`src/rtl/param_updown_counter.sv`:
```
// Parametrised synchronous up/down counter with clear, clamped load, wrap/saturate
// modes, combinational terminal count and a registered one-cycle wrap pulse.
module param_updown_counter #(
   parameter int WIDTH    = 4,
   parameter int MODULUS  = 2**WIDTH,
   parameter bit SATURATE = 1'b0
) (
   input  logic             CLK,
   input  logic             ResetN,
   input  logic             Clr,
   input  logic             Load,
   input  logic [WIDTH-1:0] D,
   input  logic             En,
   input  logic             DNUP,
   output logic [WIDTH-1:0] Q,
   output logic             TC,
   output logic             Wrap
);

   localparam logic [WIDTH-1:0] MAX_VAL = WIDTH'(MODULUS - 1);
   localparam logic [WIDTH-1:0] ONE     = WIDTH'(1);

   logic             at_max;
   logic             at_zero;
   logic [WIDTH-1:0] q_nxt;
   logic             wrap_nxt;

   assign at_max  = (Q == MAX_VAL);
   assign at_zero = (Q == '0);
   assign TC      = En & (DNUP ? at_zero : at_max);

   always_comb begin
      q_nxt    = Q;
      wrap_nxt = 1'b0;
      if (Clr) begin
         q_nxt = '0;
      end else if (Load) begin
         // Out-of-range load values clamp so Q never leaves 0..MODULUS-1
         q_nxt = (D > MAX_VAL) ? MAX_VAL : D;
      end else if (En) begin
         if (!DNUP) begin
            if (!at_max) begin
               q_nxt = Q + ONE;
            end else if (!SATURATE) begin
               q_nxt    = '0;
               wrap_nxt = 1'b1;
            end
         end else begin
            if (!at_zero) begin
               q_nxt = Q - ONE;
            end else if (!SATURATE) begin
               q_nxt    = MAX_VAL;
               wrap_nxt = 1'b1;
            end
         end
      end
   end

   always_ff @(posedge CLK or negedge ResetN) begin
      if (!ResetN) begin
         Q    <= '0;
         Wrap <= 1'b0;
      end else begin
         Q    <= q_nxt;
         Wrap <= wrap_nxt;
      end
   end

endmodule

```
`config.mk`:
```
export PLATFORM = asap7
export DESIGN_NAME = param_updown_counter
export DESIGN_NICKNAME = d
export VERILOG_FILES = /design/src/rtl/param_updown_counter.sv
export SDC_FILE = /design/constraint.sdc
export NUM_CORES = 1
export LEC_CHECK = 0
export BUFFER_PORTS_ARGS = -buffer_cell BUFx2_ASAP7_75t_R
export CORE_AREA = 1 1 5.1 5.3
export CORNER = WC
export CTS_CLUSTER_DIAMETER = 10
export DETAILED_ROUTE_END_ITERATION = 12
export DIE_AREA = 0 0 6.1 6.3
export SETUP_SLACK_MARGIN = 50.0
export SYNTH_ARGS = -nofsm -noshare
export SYNTH_HDL_FRONTEND = slang
export SYNTH_SLANG_ARGS = --single-unit
```
`constraint.sdc`:
```
# times in ps, capacitances in fF
create_clock -name CLK -period 460 [get_ports CLK]
set_input_delay 46 -clock CLK [delete_from_list [all_inputs] [get_ports CLK]]
set_output_delay 46 -clock CLK [all_outputs]
set_load 1 [all_outputs]
```
`asap7_excerpts/config.mk`:
```
# Excerpt of asap7/config.mk
# A value set with ?= is a default, which the design's own settings replace.
export DONT_USE_CELLS          = *x1p*_ASAP7* *xp*_ASAP7*
export DONT_USE_CELLS          += SDF* ICG*
export IO_PLACER_H             ?= M4
export IO_PLACER_V             ?= M5
export MIN_ROUTING_LAYER       ?= M2
export MIN_CLK_ROUTING_LAYER   ?= M4
export MAX_ROUTING_LAYER       ?= M7
```
`asap7_excerpts/tech.lef`:
```
# Excerpt of asap7/lef/asap7_tech_1x_201209.lef
LAYER M1
  TYPE ROUTING ;
  DIRECTION VERTICAL ;
  PITCH 0.036 ;
  WIDTH 0.018 ;
END M1
LAYER M2
  TYPE ROUTING ;
  DIRECTION HORIZONTAL ;
  WIDTH 0.018 ;
  PITCH 0.045 0.036 ;
END M2
LAYER M3
  TYPE ROUTING ;
  DIRECTION VERTICAL ;
  PITCH 0.036 ;
  WIDTH 0.018 ;
END M3
LAYER M4
  TYPE ROUTING ;
  DIRECTION HORIZONTAL ;
  PITCH 0.048 ;
  WIDTH 0.024 ;
END M4
LAYER M5
  TYPE ROUTING ;
  DIRECTION VERTICAL ;
  PITCH 0.048 ;
  WIDTH 0.024 ;
END M5
LAYER M6
  TYPE ROUTING ;
  DIRECTION HORIZONTAL ;
  PITCH 0.064 ;
  WIDTH 0.032 ;
END M6
LAYER M7
  TYPE ROUTING ;
  DIRECTION VERTICAL ;
  PITCH 0.064 ;
  WIDTH 0.032 ;
  TYPE ROUTING ;
  DIRECTION VERTICAL ;
END M7
# Excerpt of asap7/lef/asap7sc7p5t_28_R_1x_220121a.lef
SITE asap7sc7p5t
  CLASS CORE ;
  SIZE 0.054 BY 0.270 ;
END asap7sc7p5t
```
`asap7_excerpts/setRC.tcl`:
```
# Excerpt of asap7/setRC.tcl
# Resistance in kohm and capacitance in fF, per um of wire. Final timing uses extracted values instead.
set_layer_rc -layer M2 -resistance 4.62311E-02 -capacitance 1.84542E-01
set_layer_rc -layer M3 -resistance 3.63251E-02 -capacitance 1.53955E-01
set_layer_rc -layer M4 -resistance 2.03083E-02 -capacitance 1.89434E-01
set_layer_rc -layer M5 -resistance 1.93005E-02 -capacitance 1.71593E-01
set_layer_rc -layer M6 -resistance 1.18619E-02 -capacitance 1.76146E-01
set_layer_rc -layer M7 -resistance 1.25311E-02 -capacitance 1.47030E-01
set_wire_rc -signal -resistance 3.23151E-02 -capacitance 1.73323E-01
set_wire_rc -clock -resistance 5.13971E-02 -capacitance 1.44549E-01
```
`asap7_excerpts/cells.lib`:
```
/* An excerpt, not the whole library; the values are those that the flow read. Cells: for some kinds
   of gate, the type with the most instances after synthesis of run 1. It also covers part of the
   worst setup path after synthesis of run 1. Some of that path's arcs have their delay table, with
   only the index points near the path's slews and loads. All files have the units and conditions of
   the first. Other cells, attributes and tables are omitted. */
/* asap7/lib/NLDM/asap7sc7p5t_INVBUF_RVT_SS_nldm_220122.lib.gz */
library (asap7sc7p5t_INVBUF_RVT_SS_nldm_211120) {
  delay_model : table_lookup;
  capacitive_load_unit (1,ff);
  leakage_power_unit : "1pW";
  time_unit : "1ps";
  voltage_unit : "1V";
  input_threshold_pct_fall : 50;
  input_threshold_pct_rise : 50;
  nom_temperature : 100;
  nom_voltage : 0.63;
  output_threshold_pct_fall : 50;
  output_threshold_pct_rise : 50;
  slew_lower_threshold_pct_fall : 10;
  slew_lower_threshold_pct_rise : 10;
  slew_upper_threshold_pct_fall : 90;
  slew_upper_threshold_pct_rise : 90;
  operating_conditions (PVT_0P63V_100C) {
    process : 1;
    temperature : 100;
    voltage : 0.63;
  }
  cell (INVx1_ASAP7_75t_R) {
    area : 0.04374;
    leakage_power () {
      value : 707.158;
    }
    pin (Y) {
      direction : output;
      function : "!A";
    }
    pin (A) {
      direction : input;
      capacitance : 0.578766;
    }
  }
}
/* asap7/lib/NLDM/asap7sc7p5t_OA_RVT_SS_nldm_211120.lib.gz */
library (asap7sc7p5t_OA_RVT_SS_nldm_211120) {
  lu_table_template (delay_template_7x7_x1) {
    variable_1 : input_net_transition;
    variable_2 : total_output_net_capacitance;
  }
  cell (OA21x2_ASAP7_75t_R) {
    area : 0.10206;
    leakage_power () {
      value : 2495.68;
    }
    pin (Y) {
      direction : output;
      function : "(A1 * B) + (A2 * B)";
      timing () {
        related_pin : "A2";
        timing_sense : positive_unate;
        timing_type : combinational;
        cell_rise (delay_template_7x7_x1) {
          index_1 ("10, 20, 40, 80");
          index_2 ("1.44, 2.88");
          values ( \
            "31.1378, 36.9426", \
            "34.4244, 40.1702", \
            "40.7443, 46.4653", \
            "50.5105, 56.3339" \
          );
        }
      }
    }
    pin (A1) {
      direction : input;
      capacitance : 0.513005;
    }
    pin (A2) {
      direction : input;
      capacitance : 0.542924;
    }
    pin (B) {
      direction : input;
      capacitance : 0.531608;
    }
  }
}
/* asap7/lib/NLDM/asap7sc7p5t_SEQ_RVT_SS_nldm_220123.lib */
library (asap7sc7p5t_SEQ_RVT_SS_nldm_220123) {
  cell (DFFASRHQNx1_ASAP7_75t_R) {
    area : 0.37908;
    leakage_power () {
      value : 4004.39;
    }
    pin (QN) {
      direction : output;
      function : "IQN";
    }
    pin (CLK) {
      direction : input;
      capacitance : 0.433982;
    }
    pin (D) {
      direction : input;
      capacitance : 0.527811;
    }
    pin (RESETN) {
      direction : input;
      capacitance : 0.704025;
    }
    pin (SETN) {
      direction : input;
      capacitance : 1.02641;
    }
    ff (IQN,IQNN) {
      clear : "!SETN";
      clocked_on : "CLK";
      next_state : "!D";
      preset : "!RESETN";
    }
  }
}
/* asap7/lib/NLDM/asap7sc7p5t_SIMPLE_RVT_SS_nldm_211120.lib.gz */
library (asap7sc7p5t_SIMPLE_RVT_SS_nldm_211120) {
  lu_table_template (delay_template_7x7_x1) {
    variable_1 : input_net_transition;
    variable_2 : total_output_net_capacitance;
  }
  cell (AND2x2_ASAP7_75t_R) {
    area : 0.08748;
    leakage_power () {
      value : 2258.46;
    }
    pin (Y) {
      direction : output;
      function : "(A * B)";
      timing () {
        related_pin : "A";
        timing_sense : positive_unate;
        timing_type : combinational;
        cell_rise (delay_template_7x7_x1) {
          index_1 ("10, 20");
          index_2 ("1.44, 2.88");
          values ( \
            "29.7593, 35.4373", \
            "32.3821, 38.0424" \
          );
        }
      }
    }
    pin (A) {
      direction : input;
      capacitance : 0.447496;
    }
    pin (B) {
      direction : input;
      capacitance : 0.490388;
    }
  }
  cell (NOR2x1_ASAP7_75t_R) {
    area : 0.08748;
    pin (Y) {
      direction : output;
      function : "(!A * !B)";
      timing () {
        related_pin : "B";
        timing_sense : negative_unate;
        timing_type : combinational;
        cell_rise (delay_template_7x7_x1) {
          index_1 ("20, 40, 80");
          index_2 ("0.72, 1.44");
          values ( \
            "16.5138, 21.2471", \
            "20.4932, 26.8619", \
            "25.4163, 33.7926" \
          );
        }
      }
    }
    pin (A) {
      direction : input;
      capacitance : 0.940205;
    }
    pin (B) {
      direction : input;
      capacitance : 0.955654;
    }
  }
  cell (OR4x1_ASAP7_75t_R) {
    area : 0.10206;
    pin (Y) {
      direction : output;
      function : "(A) + (B) + (C) + (D)";
      timing () {
        related_pin : "A";
        timing_sense : positive_unate;
        timing_type : combinational;
        cell_fall (delay_template_7x7_x1) {
          index_1 ("40, 80");
          index_2 ("1.44, 2.88");
          values ( \
            "63.5329, 73.6193", \
            "73.7112, 83.9587" \
          );
        }
      }
    }
    pin (A) {
      direction : input;
      capacitance : 0.553988;
    }
    pin (B) {
      direction : input;
      capacitance : 0.50988;
    }
    pin (C) {
      direction : input;
      capacitance : 0.505853;
    }
    pin (D) {
      direction : input;
      capacitance : 0.524946;
    }
  }
}
```
# Word level (Yosys, flattened, before mapping)
# Cells that the tools add are included.
[word_totals]
regBits = 5
latchBits = 0
ramBits = 0
rom_bits = 0
in_bits = 10
word_cells = 21
memories = 0
[op_classes]
addsub = 2
n_mul = 0
div = 0
magnitude_cmp = 0
n_eq_ne = 1
shifts = 0
mux = 13
bitwise_logic = 1
reduce_logical = 2
[ops]
columns = ["operator", "n"]
rows = [
  ["4-bit 2-to-1 mux", 6],
  ["1-bit 2-to-1 mux", 7],
  ["4-bit by 1-bit adder with 4-bit output (second input constant)", 1],
  ["4-bit == test (second input constant)", 1],
  ["4-bit zero test", 1],
  ["4-bit by 1-bit subtractor with 4-bit output (second input constant)", 1],
  ["3-bit nonzero test", 1],
  ["1-bit AND", 1],
]

# Logic depth before layout (Yosys ltp)
# Gate-level depths: netlist of run 1.
[logic_depth]
ltp_word = 6
depth_mapped = 6
depth_no_buf = 4

# Worst setup path before layout of run 1
# OpenSTA, ideal clock, no wires.
[synth_path]
path_type = "register to register"
startpoint = "reg Q[1]"
endpoint = "reg Wrap"
setup_time_ps = 33.8
t_arrival_ps = 276.2
required_time_ps = 426.2
slack_ps = 150.0
path_stages_with_launch = 5
n_path_buf = 0
cell_sequence = "DFFASRHQNx1 OR4x1 NOR2x1 OA21x2 AND2x2"
[synth_between]
elab_chain_len = 6
[synth_rtl]
columns = ["item", "line", "rtl"]
rows = [
  ["from (decl)", "15", "output logic [WIDTH-1:0] Q,"],
  ["from (signal assigned)", "64", "Q <= q_nxt;"],
  ["4-bit == test or 4-bit zero test (tied branches)", "28, 29", ""],
  ["1-bit 2-to-1 mux, on equally long branches", "42, 49", ""],
  ["1-bit 2-to-1 mux *", "41", "if (!DNUP) begin"],
  ["1-bit 2-to-1 mux *", "40", "end else if (En) begin"],
  ["1-bit 2-to-1 mux *", "37", "end else if (Load) begin"],
  ["1-bit 2-to-1 mux *", "35", "if (Clr) begin"],
  ["via wrap_nxt", "26", "logic wrap_nxt;"],
  ["to (signal assigned)", "65", "Wrap <= wrap_nxt;"],
  ["to (decl)", "17", "output logic Wrap"],
]
# Mark *: on every way through the listed nets, which the timed path passes. The rest lies on a longest branch.
# A chain may end at the register's enable or synchronous reset.

# Final worst setup path of run 1
[layout_path]
startpoint = "reg Q[0]"
endpoint = "out TC"
[layout_between]
elab_chain_len = 3
[layout_rtl]
columns = ["item", "line", "rtl"]
rows = [
  ["4-bit == test or 4-bit zero test (tied branches)", "28, 29", ""],
  ["1-bit 2-to-1 mux *", "30", "assign TC = En & (DNUP ? at_zero : at_max);"],
  ["1-bit AND *", "30", ""],
  ["to (decl)", "16", "output logic TC,"],
]
# Mark *: on every way between the ends. The rest lies on a longest branch, timed or not.

# The excerpt's cells in the synthesized netlist of run 1
[synth_cells_by_type]
columns = ["lib_cell", "n", "area_um2"]
rows = [
  ["INVx1", 10, 0.437],
  ["DFFASRHQNx1", 5, 1.895],
  ["AND2x2", 5, 0.437],
  ["OA21x2", 3, 0.306],
  ["OR4x1", 3, 0.306],
  ["NOR2x1", 3, 0.262],
  ["other types (12)", 19, 2.056],
  ["total", 48, 5.701],
]

# Worst setup path after synthesis of run 1, arc by arc
# OpenSTA, ideal clock, no wires.
[synth_launch]
path_type = "register to register"
launch_clock_arrival_ps = 0.0
[synth_path_arcs]
columns = ["lib_cell", "arc", "edges", "input_transition_ps", "fanout", "load_fF", "cell_delay_ps"]
rows = [
  ["DFFASRHQNx1", "CLK->QN", "rise->fall", 0.0, 6, 4.86, 116.1],
  ["OR4x1", "A->Y", "fall->fall", 78.6, 3, 2.03, 77.5],
  ["NOR2x1", "B->Y", "fall->rise", 37.0, 1, 0.54, 18.4],
  ["OA21x2", "A2->Y", "rise->rise", 23.3, 2, 1.45, 35.5],
  ["AND2x2", "A->Y", "rise->rise", 19.3, 1, 0.53, 28.6],
]
[synth_path_end]
t_arrival_ps = 276.2
required_time_ps = 426.2
slack_ps = 150.0

==> metrics.log, run 1 <==
INFO  metric status = finished clean
INFO  metric grt_pass1_vias = 443
INFO  metric cts_max_level = 1
INFO  metric share_of_final_layout_standard_cells_stronger_than_drive_strength_1 = 44.3%
INFO  metric clock-skew-final = 2.14 ps
INFO  metric synth-main-ff-cell = DFFASRHQNx1
INFO  metric area_growth_syn_to_layout = 40.1%
INFO  metric mean_instance_size_in_the_synthesized_netlist = 0.119 sq um
INFO  metric postCtsSetupRepairBufs = 0
INFO  metric p_int = 0.0192 mW
INFO  metric synth_seq_cells = 5
INFO  metric final_period_minus_worst_setup_slack = 394 ps
INFO  metric fill_cells = 94
INFO  metric gr-total-overflow = 0
INFO  metric pwr_density_cell = 3490 mW/mm^2
INFO  metric yosysWarnings = 1
INFO  metric timing.setup.critical_path_class = reg2out
INFO  metric slew_viol_final = 0
INFO  metric tritoncts_clock_tree = built
INFO  metric numClockSinks = 5
INFO  metric wirelength = 100 um
INFO  metric global_route_wire_length_before_repair = 176 um
INFO  metric placement.setup.worst_slack = 124 ps
INFO  metric route.detailed.vias_per_inst = 4.61
INFO  metric start_util = 34.8%
INFO  metric fin_hold_ws = 10.6 ps
INFO  metric setup_violations = 0
INFO  metric placement.cell_area = 7.63 sq um
INFO  metric cp-start-kind = flip-flop
INFO  metric worst_ep_arrival_time = 348 ps
INFO  metric number_of_buffers_created_by_cts = 3
INFO  metric synth.distinct_cells = 18
INFO  metric grt_start_max_net_pins = 9
INFO  metric min-delay-path-class = in2async
INFO  metric syn-instance-count = 48
INFO  metric power.share.combinational = 29.4%
INFO  metric core-area = 16.4 sq um
INFO  metric worst-endpoint-required = 414 ps
INFO  metric power.leakage = 80.2 nW
INFO  metric detail_route.drc_violations = 0
INFO  metric cts_root_buf = BUFx2
INFO  metric final_critical_path_setup_slack = 65.6 ps
INFO  metric final_nets = 81
INFO  metric power = 0.0279 mW
INFO  metric dieArea = 38.4 sq um
INFO  metric dp_hpwl = 86.6 um
INFO  metric max_freq = 2540 MHz
INFO  metric io_buffers = 15
INFO  metric area.sequential = 1.90 sq um
INFO  metric first_pass_iters = 2
INFO  metric rsz0062_at_grt = false
INFO  metric ios = 16
INFO  metric drt_iter0_drc = 2
INFO  metric cts-resized-gates = 0
INFO  metric n_antenna_cell = 0
INFO  metric synth_sequential_area_ratio = 33.2%
INFO  metric setup_tns = 0 ps
INFO  metric grt.total_usage = 3.66%
INFO  metric worstMarginPinSlew = 110 ps
INFO  metric postRouteAntennaNets = 0
INFO  metric max-vdd-ir-drop = 848 uV
INFO  metric clk_latency = 51 ps
INFO  metric standard_cell_row_count = 15
INFO  metric final_area = 7.99 sq um
INFO  metric maxCapViolCount = 0
INFO  metric share_of_synthesized_flip_flops_with_an_asynchronous_set_or_reset = 100%
INFO  metric p_sw_share = 30.9%
INFO  metric net-switching-power = 0.00861 mW
INFO  metric power.share.sequential = 32.5%
INFO  metric route.vias.total = 461
INFO  metric clock_path_buffers = 2
INFO  metric report.final.hold_viol_count = 0
INFO  metric avgRoutedWirePerCell = 1.00 um
INFO  metric die_y = 6.30 um
INFO  metric globalplace.congestion = 0.466
INFO  metric max_slew_margin = 65.5%
INFO  metric ctsHoldBuffers = 1
INFO  metric register_clock_pin_slew_on_the_reported_worst_setup_and_hold_paths = 18 ps
INFO  metric multi_input_area = 3.11 sq um
INFO  metric capturing_element_type_of_the_critical_path = output port
INFO  metric period_share = 85.7%
INFO  metric critical_path_peak_fanout = 7
INFO  metric floorplan.die.width = 6.10 um
INFO  metric mapped_area = 5.70 sq um
INFO  metric clock_power_share = 38.1%
==> registers in the layout, indices dropped and copies added (netlist names) <==
signal,cells
Q,4
Wrap,1
==> cells in the final DEF (no fill, tap or decap), drive strengths merged <==
cell type,synthesis,layout
AND2,5,5
AND3,4,4
AND4,3,3
AO21,1,1
BUF,2,20
DFFASRHQN,5,5
INV,10,10
NOR2,3,3
NOR3,1,1
OA21,3,3
OA211,1,1
OR2,1,1
OR3,2,2
OR4,3,3
TIEHI,1,5
XNOR2,3,3
==> logic make-up (layout without fill, tap and decap cells) <==
family,after synthesis,after routing,synth area share (%)
AOI/OAI and AO/OA,5,5,8.95
xor gates and xnor gates,3,3,8.95
buffers and inverters,12,30,11.5
DFF,5,5,33.2
other,1,5,0.767
and+or+nand+nor,22,22,36.6
==> metal layers <==
| metal | global-route usage (%) | vias up | wire length [um] |
|---|---|---|---|
| M7 | 0 | - | 0 |
| M3 | 5.53 | 32 | 40 |
| M4 | 2.98 | 5 | 15 |
| M6 | 0 | 0 | 0 |
| M5 | 1.96 | 0 | 3 |
| M2 | 8.07 | 234 | 40 |
| M1 | - | 190 | - |
==> synth_stat cells, types with 2 or more instances <==
library cell	instances	share of area, %
DFFASRHQNx1	5	33
OR4x1	3	5.4
AND3x1	4	6.1
OA21x2	3	5.4
NOR2x1	3	4.6
XNOR2x1	2	6.1
AND2x2	5	7.7
AND4x1	3	5.4
INVx1	10	7.7
OR3x1	2	3.1
==> power by group through the flow <==
| stage | sequential (mW) | combinational (mW) | clock [mW] |
|---|---|---|---|
| 4_1_cts | 0.00906 | 0.00823 | 0.0107 |
| 3_3_place_gp | 0.00917 | 0.00814 | 0 |
| 6_report | 0.00906 | 0.00819 | 0.0106 |
| 2_1_floorplan | 0.00871 | 0.00598 | 0 |
| 3_5_place_dp | 0.00919 | 0.00810 | 0 |
| 5_1_grt | 0.00917 | 0.00862 | 0.0113 |
==> final timing paths <==
kind | slack, ps | from | endpoint | cells past startpoint
setup / recovery | 66 | Q[0] | TC | 4
hold / removal | 11 | ResetN | Wrap | 2
setup reg to reg | 130 | Q[0] | Wrap | 4
hold reg to reg | 158 | Q[2] | Q[2] | 2
max in group asynchronous | 435 | ResetN | Q[1] | 2
min in group CLK | 48 | Clr | Wrap | 3
==> worst max-delay path, stage by stage, from the launching register on <==
cell	delay (ps)
DFFASRHQNx1	132
OR4x1	83
NOR2x1	20
OA21x2	35
BUFx2	28
==> metrics by stage <==
| stage | util [%] | cells |
|---|---|---|
| 5_1_grt | 48.7 | 100 |
| 2_1_floorplan | - | 52 |
| 3_5_place_dp | 46.5 | 95 |
| 4_1_cts | 48.7 | 100 |
| 6_report | 48.7 | 100 |
| 3_3_place_gp | 46.5 | 95 |
==> area by class of cell <==
class / instances / share of cell area, %
tie cells: 5 / 2.74
well taps: 30 / 10.9
clock buffers: 4 / 3.65
multi-input cells: 30 / 38.9
repair buffers: 16 / 14.6
inverters: 10 / 5.47
flip-flops and latches: 5 / 23.7
Note: power is estimated with default switching activity, not from simulation.
==> run 2, diff against run 1 <==
CELL_PAD_IN_SITES_DETAIL_PLACEMENT = 1   (was not set)
CELL_PAD_IN_SITES_GLOBAL_PLACEMENT = 2   (was not set)
CORE_AREA = not set   (was 1 1 5.1 5.3)
CORE_UTILIZATION = 30   (was not set)
DIE_AREA = not set   (was 0 0 6.1 6.3)
PLACE_DENSITY_LB_ADDON = 0.1   (was not set)
==> run 2 against run 1 <==
Register-to-register slack better by 5 ps. Clock-buffer cell count unchanged. Cell area up 1.8%. Hold slack worse by 1.0 ps. Global-route usage grew 0.59 points. First-iteration DRC count grew 50%. Non-clock buffer count increased by 2. Combinational power grew 7.9%. Via count increased by 5.4%. Clock power about the same. Total power grew 2.4%.
==> metrics.log, run 2 (synthesis gave the netlist of run 1 again) <==
INFO  metric cts-resized-gates = 0
INFO  metric largest_reg_flops = 4
INFO  metric numClockSinks = 5
INFO  metric worstMarginPinSlew = 99.6 ps
INFO  metric critical_path_peak_fanout = 6
INFO  metric period_share = 85.5%
INFO  metric worst_ep_arrival_time = 348 ps
INFO  metric tritoncts_clock_tree = built
INFO  metric floorplan.die.width = 6.36 um
INFO  metric standard_cell_row_count = 15
INFO  metric setup_tns = 0 ps
INFO  metric share_of_final_layout_standard_cells_stronger_than_drive_strength_1 = 45.8%
INFO  metric placement.cell_area = 7.63 sq um
INFO  metric globalplace.congestion = 0.475
INFO  metric grt.total_usage = 4.25%
INFO  metric r2r_setup_slack = 135 ps
INFO  metric clk_latency = 52 ps
INFO  metric max_freq = 2540 MHz
INFO  metric clock_path_buffers = 2
INFO  metric r2r-start = Q[1]
INFO  metric largest_register = Q
INFO  metric grt_pass1_vias = 477
INFO  metric route.vias.total = 486
INFO  metric fill_cells = 138
INFO  metric n_antenna_cell = 0
INFO  metric fin_hold_ws = 9.60 ps
INFO  metric grt_start_max_net_pins = 9
INFO  metric max-vdd-ir-drop = 1050 uV
INFO  metric final_period_minus_worst_setup_slack = 394 ps
INFO  metric core-area = 17.5 sq um
INFO  metric avgRoutedWirePerCell = 1.21 um
INFO  metric first_pass_iters = 2
INFO  metric pwr_density_cell = 3510 mW/mm^2
INFO  metric worstPathCellList = OR4x1 > NOR2x1 > OA21x2 > BUFx2
INFO  metric wirelength = 123 um
INFO  metric clock-skew-final = 1.81 ps
INFO  metric use_m3 = 6.98%
INFO  metric postRouteAntennaNets = 0
INFO  metric dieArea = 40.4 sq um
INFO  metric largestRegisters = Q (4), Wrap (1)
INFO  metric grt.busiest_layer = M2
INFO  metric drt_iter0_drc = 3
INFO  metric reg2reg_to = Wrap
INFO  metric m2_demand_to_capacity_share_in_global_routing = 8.44%
INFO  metric critical_path.slowest_cell = DFFASRHQNx1
INFO  metric ios = 16
INFO  metric timing.setup.critical_path_class = reg2out
INFO  metric number_of_buffers_created_by_cts = 3
INFO  metric die_y = 6.36 um
INFO  metric setup_violations = 0
INFO  metric min-delay-path-class = in2async
INFO  metric route.detailed.vias_per_inst = 4.76
INFO  metric fin_util = 46.5%
INFO  metric cp-start-kind = flip-flop
INFO  metric max_slew_margin = 68.9%
INFO  metric capturing_element_type_of_the_critical_path = output port
INFO  metric final_cell_count_no_fill = 102
INFO  metric cts_root_buf = BUFx2
INFO  metric area_growth_syn_to_layout = 42.7%
INFO  metric dp_hpwl = 99.5 um
INFO  metric worst-endpoint-required = 414 ps
INFO  metric report.final.hold_viol_count = 0
INFO  metric slew_viol_final = 0
INFO  metric cts_max_level = 1
INFO  metric layout.cells.most_common = BUFx2
INFO  metric final_area = 8.14 sq um
INFO  metric rsz0062_at_grt = false
INFO  metric cpPeakStageDelay = 127 ps
INFO  metric register_clock_pin_slew_on_the_reported_worst_setup_and_hold_paths = 18 ps
INFO  metric start_util = 32.6%
INFO  metric final_nets = 83
INFO  metric gr-total-overflow = 0
INFO  metric maxCapViolCount = 0
INFO  metric m4_resource_use_gr = 2.99%
INFO  metric io_buffers = 15
INFO  metric worstRegToRegCells = 4
INFO  metric layout.cells.most_common_list = BUFx2 (22), INVx1 (10), DFFASRHQNx1 (5), TIEHIx1 (5), AND2x2 (5)
INFO  metric numPlacedInstances = 95
INFO  metric power.leakage = 82.3 nW
INFO  metric status = finished clean
INFO  metric global_route_wire_length_before_repair = 204 um
INFO  metric detail_route.drc_violations = 0
[run 2: changes by cell type in the layout (fill, tap and decap cells not counted)]
cell / delta
BUFx2: +2
[run 2: worst max-delay path by stage]
stage                     endpoint  slack (ps)  startpoint  cells past startpoint
after CTS                       TC          60        Q[0]                      4
after global routing            TC          53        Q[1]                      4
final                           TC          66        Q[1]                      4
after detailed placement        TC         123        Q[0]                      4
after global placement          TC         127        Q[0]                      4
after floorplan               Wrap         150        Q[1]                      4
[run 2: worst max-delay path, delay by kind of cell, from the launching register on]
family	cells	cell delay [ps]
DFF	1	127
and+or+nand+nor	2	103
AOI/OAI and AO/OA	1	36
buffers and inverters	1	28
[run 2: power breakdown]
part / leakage, nW / switching [mW] / internal [mW]
registers: 10.3 / 0.00108 / 0.00772
logic: 68.2 / 0.00384 / 0.00493
clock network: 3.77 / 0.00412 / 0.00676
[run 2: layout make-up]
| cell class | count | area (sq um) | area share, % |
|---|---|---|---|
| Sequential cell | 5 | 1.90 | 23.3 |
| Multi-Input combinational cell | 30 | 3.11 | 38.2 |
| Inverter | 10 | 0.437 | 5.38 |
| Clock buffer | 4 | 0.292 | 3.58 |
| Tie cell | 5 | 0.219 | 2.69 |
| Tap cell | 30 | 0.875 | 10.8 |
| Timing Repair Buffer | 18 | 1.31 | 16.1 |
[run 2: layer usage]
metal | routed length, um | share of wire [%] | up-vias
M1 | - | - | 195
M2 | 51 | 41 | 256
M3 | 53 | 43 | 24
M4 | 11 | 8.9 | 11
M5 | 6 | 4.9 | 0
M6 | 0 | 0 | 0
M7 | 0 | 0 | -
[run 2: repair_timing]
action                                  CTS  global route
hold buffers                              1             0
setup buffers                             0             2
hold endpoints to repair                  5             0
endpoints found under the setup margin    0             1
[run 2: metrics by stage]
step	setup slack, ps	power (mW)
finish	66.5	0.0285
detailed placement	123	0.0174
CTS	60.3	0.0284
global route	52.5	0.0300
floorplan	150	0.0147
global placement	127	0.0174
==> run 3, diff against run 2 <==
ABC_AREA = 1   (was not set)
CORE_UTILIZATION = 33   (was 30)
==> run 3 against run 2 <==
Register-to-register slack improved by 12 ps. Critical endpoint unchanged. Largest cell class unchanged. Flip-flop and latch count unchanged. Die area increased by 4.9%.
==> metrics.log, run 3 <==
INFO  metric n_antenna_cell = 0
INFO  metric avgRoutedWirePerCell = 1.21 um
INFO  metric worst_ep_arrival_time = 338 ps
INFO  metric r2r_setup_slack = 147 ps
INFO  metric maxCapViolCount = 0
INFO  metric report.final.hold_viol_count = 0
INFO  metric synthTopCellsByCount = OAI21x1 (9), INVx1 (6), NAND2x1 (6)
INFO  metric floorplan.die.width = 6.51 um
INFO  metric area_growth_syn_to_layout = 38.2%
INFO  metric timing.setup.critical_path_class = reg2out
INFO  metric setup_tns = 0 ps
INFO  metric synth_seq_cells = 5
INFO  metric max_slew_margin = 63.6%
INFO  metric synth_most_common_cell = OAI21x1
INFO  metric core-area = 19.4 sq um
INFO  metric dp_hpwl = 118 um
INFO  metric grt_pass1_vias = 538
INFO  metric worstMarginPinSlew = 117 ps
INFO  metric slew_viol_final = 0
INFO  metric register_clock_pin_slew_on_the_reported_worst_setup_and_hold_paths = 19 ps
INFO  metric synth-simple-area-share = 32.5%
INFO  metric cp-startpoint = Q[0]
INFO  metric net-switching-power = 0.0122 mW
INFO  metric detail_route.drc_violations = 0
INFO  metric p_sw_share = 38.2%
INFO  metric rsz0062_at_grt = false
INFO  metric largestRegisters = Q (4), Wrap (1)
INFO  metric grt.total_usage = 4.59%
INFO  metric synth.top_cells.by_area = DFFASRHQNx1 (28%), OAI21x1 (16%), NAND2x1 (7.8%), AO21x1 (5.2%), AOI21x1 (5.2%)
INFO  metric final_nets = 89
INFO  metric largest_reg_flops = 4
INFO  metric multi_input_area = 4.27 sq um
INFO  metric start_util = 34.7%
INFO  metric route.vias.total = 522
INFO  metric synth.distinct_cells = 17
INFO  metric power.share.sequential = 29.1%
INFO  metric final_period_minus_worst_setup_slack = 384 ps
INFO  metric mean_instance_size_in_the_synthesized_netlist = 0.124 sq um
INFO  metric share_of_synthesized_flip_flops_with_an_asynchronous_set_or_reset = 100%
INFO  metric max-vdd-ir-drop = 1030 uV
INFO  metric number_of_buffers_created_by_cts = 3
INFO  metric yosysWarnings = 1
INFO  metric power.leakage = 86.6 nW
INFO  metric adder_cell_fraction_of_synth_area = 0%
INFO  metric ios = 16
INFO  metric tritoncts_clock_tree = built
INFO  metric wirelength = 133 um
INFO  metric standard_cell_row_count = 16
INFO  metric largest_register = Q
INFO  metric cp-start-kind = flip-flop
INFO  metric crit_end = TC
INFO  metric worst-endpoint-required = 414 ps
INFO  metric dieArea = 42.4 sq um
INFO  metric cts_max_level = 1
INFO  metric mapped_area = 6.72 sq um
INFO  metric power.share.combinational = 36.4%
INFO  metric status = finished clean
INFO  metric clock_path_buffers = 2
INFO  metric critical_path_peak_fanout = 6
INFO  metric worstRegToRegCells = 5
INFO  metric area.sequential = 1.90 sq um
INFO  metric layout.cells.most_common_list = BUFx2 (20), OAI21x1 (9), INVx1 (6), NAND2x1 (6)
INFO  metric io_buffers = 15
INFO  metric syn-instance-count = 54
INFO  metric r2r-start = Q[0]
INFO  metric cts-resized-gates = 0
INFO  metric route.detailed.vias_per_inst = 4.75
INFO  metric gr-total-overflow = 0
INFO  metric cts_root_buf = BUFx2
INFO  metric global_route_wire_length_before_repair = 229 um
INFO  metric fill_cells = 146
INFO  metric globalplace.congestion = 0.480
INFO  metric dominant_combinational_cell_family_by_area_after_synthesis = simple AND/OR/NAND/NOR gates
INFO  metric period_share = 83.5%
INFO  metric synth_compound_gate_area_share = 31.0%
INFO  metric drt_iter0_drc = 5
INFO  metric post-synth-top-area-fraction = 28.2%
INFO  metric numClockSinks = 5
INFO  metric grt_start_max_net_pins = 7
INFO  metric layout.cells.most_common = BUFx2
INFO  metric min-delay-path-class = in2async
INFO  metric first_pass_iters = 2
INFO  metric max_freq = 2600 MHz
INFO  metric postRouteAntennaNets = 0
INFO  metric synth_sequential_area_ratio = 28.2%
INFO  metric reg2reg_to = Q[2]
INFO  metric die_y = 6.51 um
INFO  metric fin_util = 48.0%
INFO  metric clock-skew-final = 2.72 ps
INFO  metric pwr_density_cell = 3430 mW/mm^2
INFO  metric clock_power_share = 34.5%
INFO  metric synth-main-ff-cell = DFFASRHQNx1
INFO  metric clk_latency = 53 ps
INFO  metric yosys.area.top_type = DFFASRHQNx1
INFO  metric share_of_final_layout_standard_cells_stronger_than_drive_strength_1 = 41.0%
INFO  metric capturing_element_type_of_the_critical_path = output port
INFO  metric synthXorXnorAreaFrac = 0%
INFO  metric p_int = 0.0196 mW
INFO  metric setup_violations = 0
[run 3: power by group through the flow]
stage | registers [mW] | clock network [mW] | logic, mW
floorplan | 0.00926 | 0 | 0.00833
global placement | 0.00939 | 0 | 0.0116
detailed placement | 0.00942 | 0 | 0.0116
CTS | 0.00928 | 0.0112 | 0.0118
global route | 0.00935 | 0.0118 | 0.0124
finish | 0.00929 | 0.0110 | 0.0116
[run 3: kinds of logic after synthesis]
group                  Yosys count
AND/OR/NAND/NOR                 20
flip-flops                       5
AO/OA/AOI/OAI                   18
buffers and inverters           10
other                            1
[run 3: how the worst min path moves through the flow]
stage	start	endpoint	slack (ps)
detailed placement	ResetN	Wrap	44
finish	ResetN	Q[3]	9
global route	ResetN	Q[1]	7
global placement	ResetN	Wrap	44
CTS	ResetN	Wrap	8
floorplan	ResetN	Q[0]	18
[run 3: stage by stage]
stage / hold slack, ps / instance area, sq um / instances / total power, mW / worst slack (ps)
CTS: 8.35 / 9.29 / 110 / 0.0323 / 74.0
global placement: 44.0 / 8.92 / 105 / 0.0210 / 139
global route: 7.29 / 9.29 / 110 / 0.0335 / 62.7
detailed placement: 43.9 / 8.92 / 105 / 0.0211 / 135
finish: 9.28 / 9.29 / 110 / 0.0319 / 75.7
floorplan: 17.8 / 6.90 / 58 / 0.0176 / 162
[run 3: cell type report]
class | instances | area share [%]
Clock buffer | 4 | 3.14
Timing Repair Buffer | 16 | 12.6
Inverter | 10 | 5.49
Multi-Input combinational cell | 38 | 46.0
Tap cell | 32 | 10.0
Tie cell | 5 | 2.35
Sequential cell | 5 | 20.4
[run 3: repair_timing]
action                    CTS  global route
setup buffers               0             0
hold buffers                1             0
hold endpoints to repair    5             0
[run 3: per-layer routing]
metal	global-route usage [%]	up-vias	wire length, um
M7	0	-	0
M2	9.22	274	50
M3	7.98	23	61
M5	3.28	0	10
M4	2.40	9	11
M1	-	216	-
M6	0	0	0
[run 3: critical path, cell delays in order (launching register included)]
cell and delay, ps:
DFFASRHQNx1 135, AND2x4 53, NAND2x2 22, AOI221x1 31
BUFx2 43
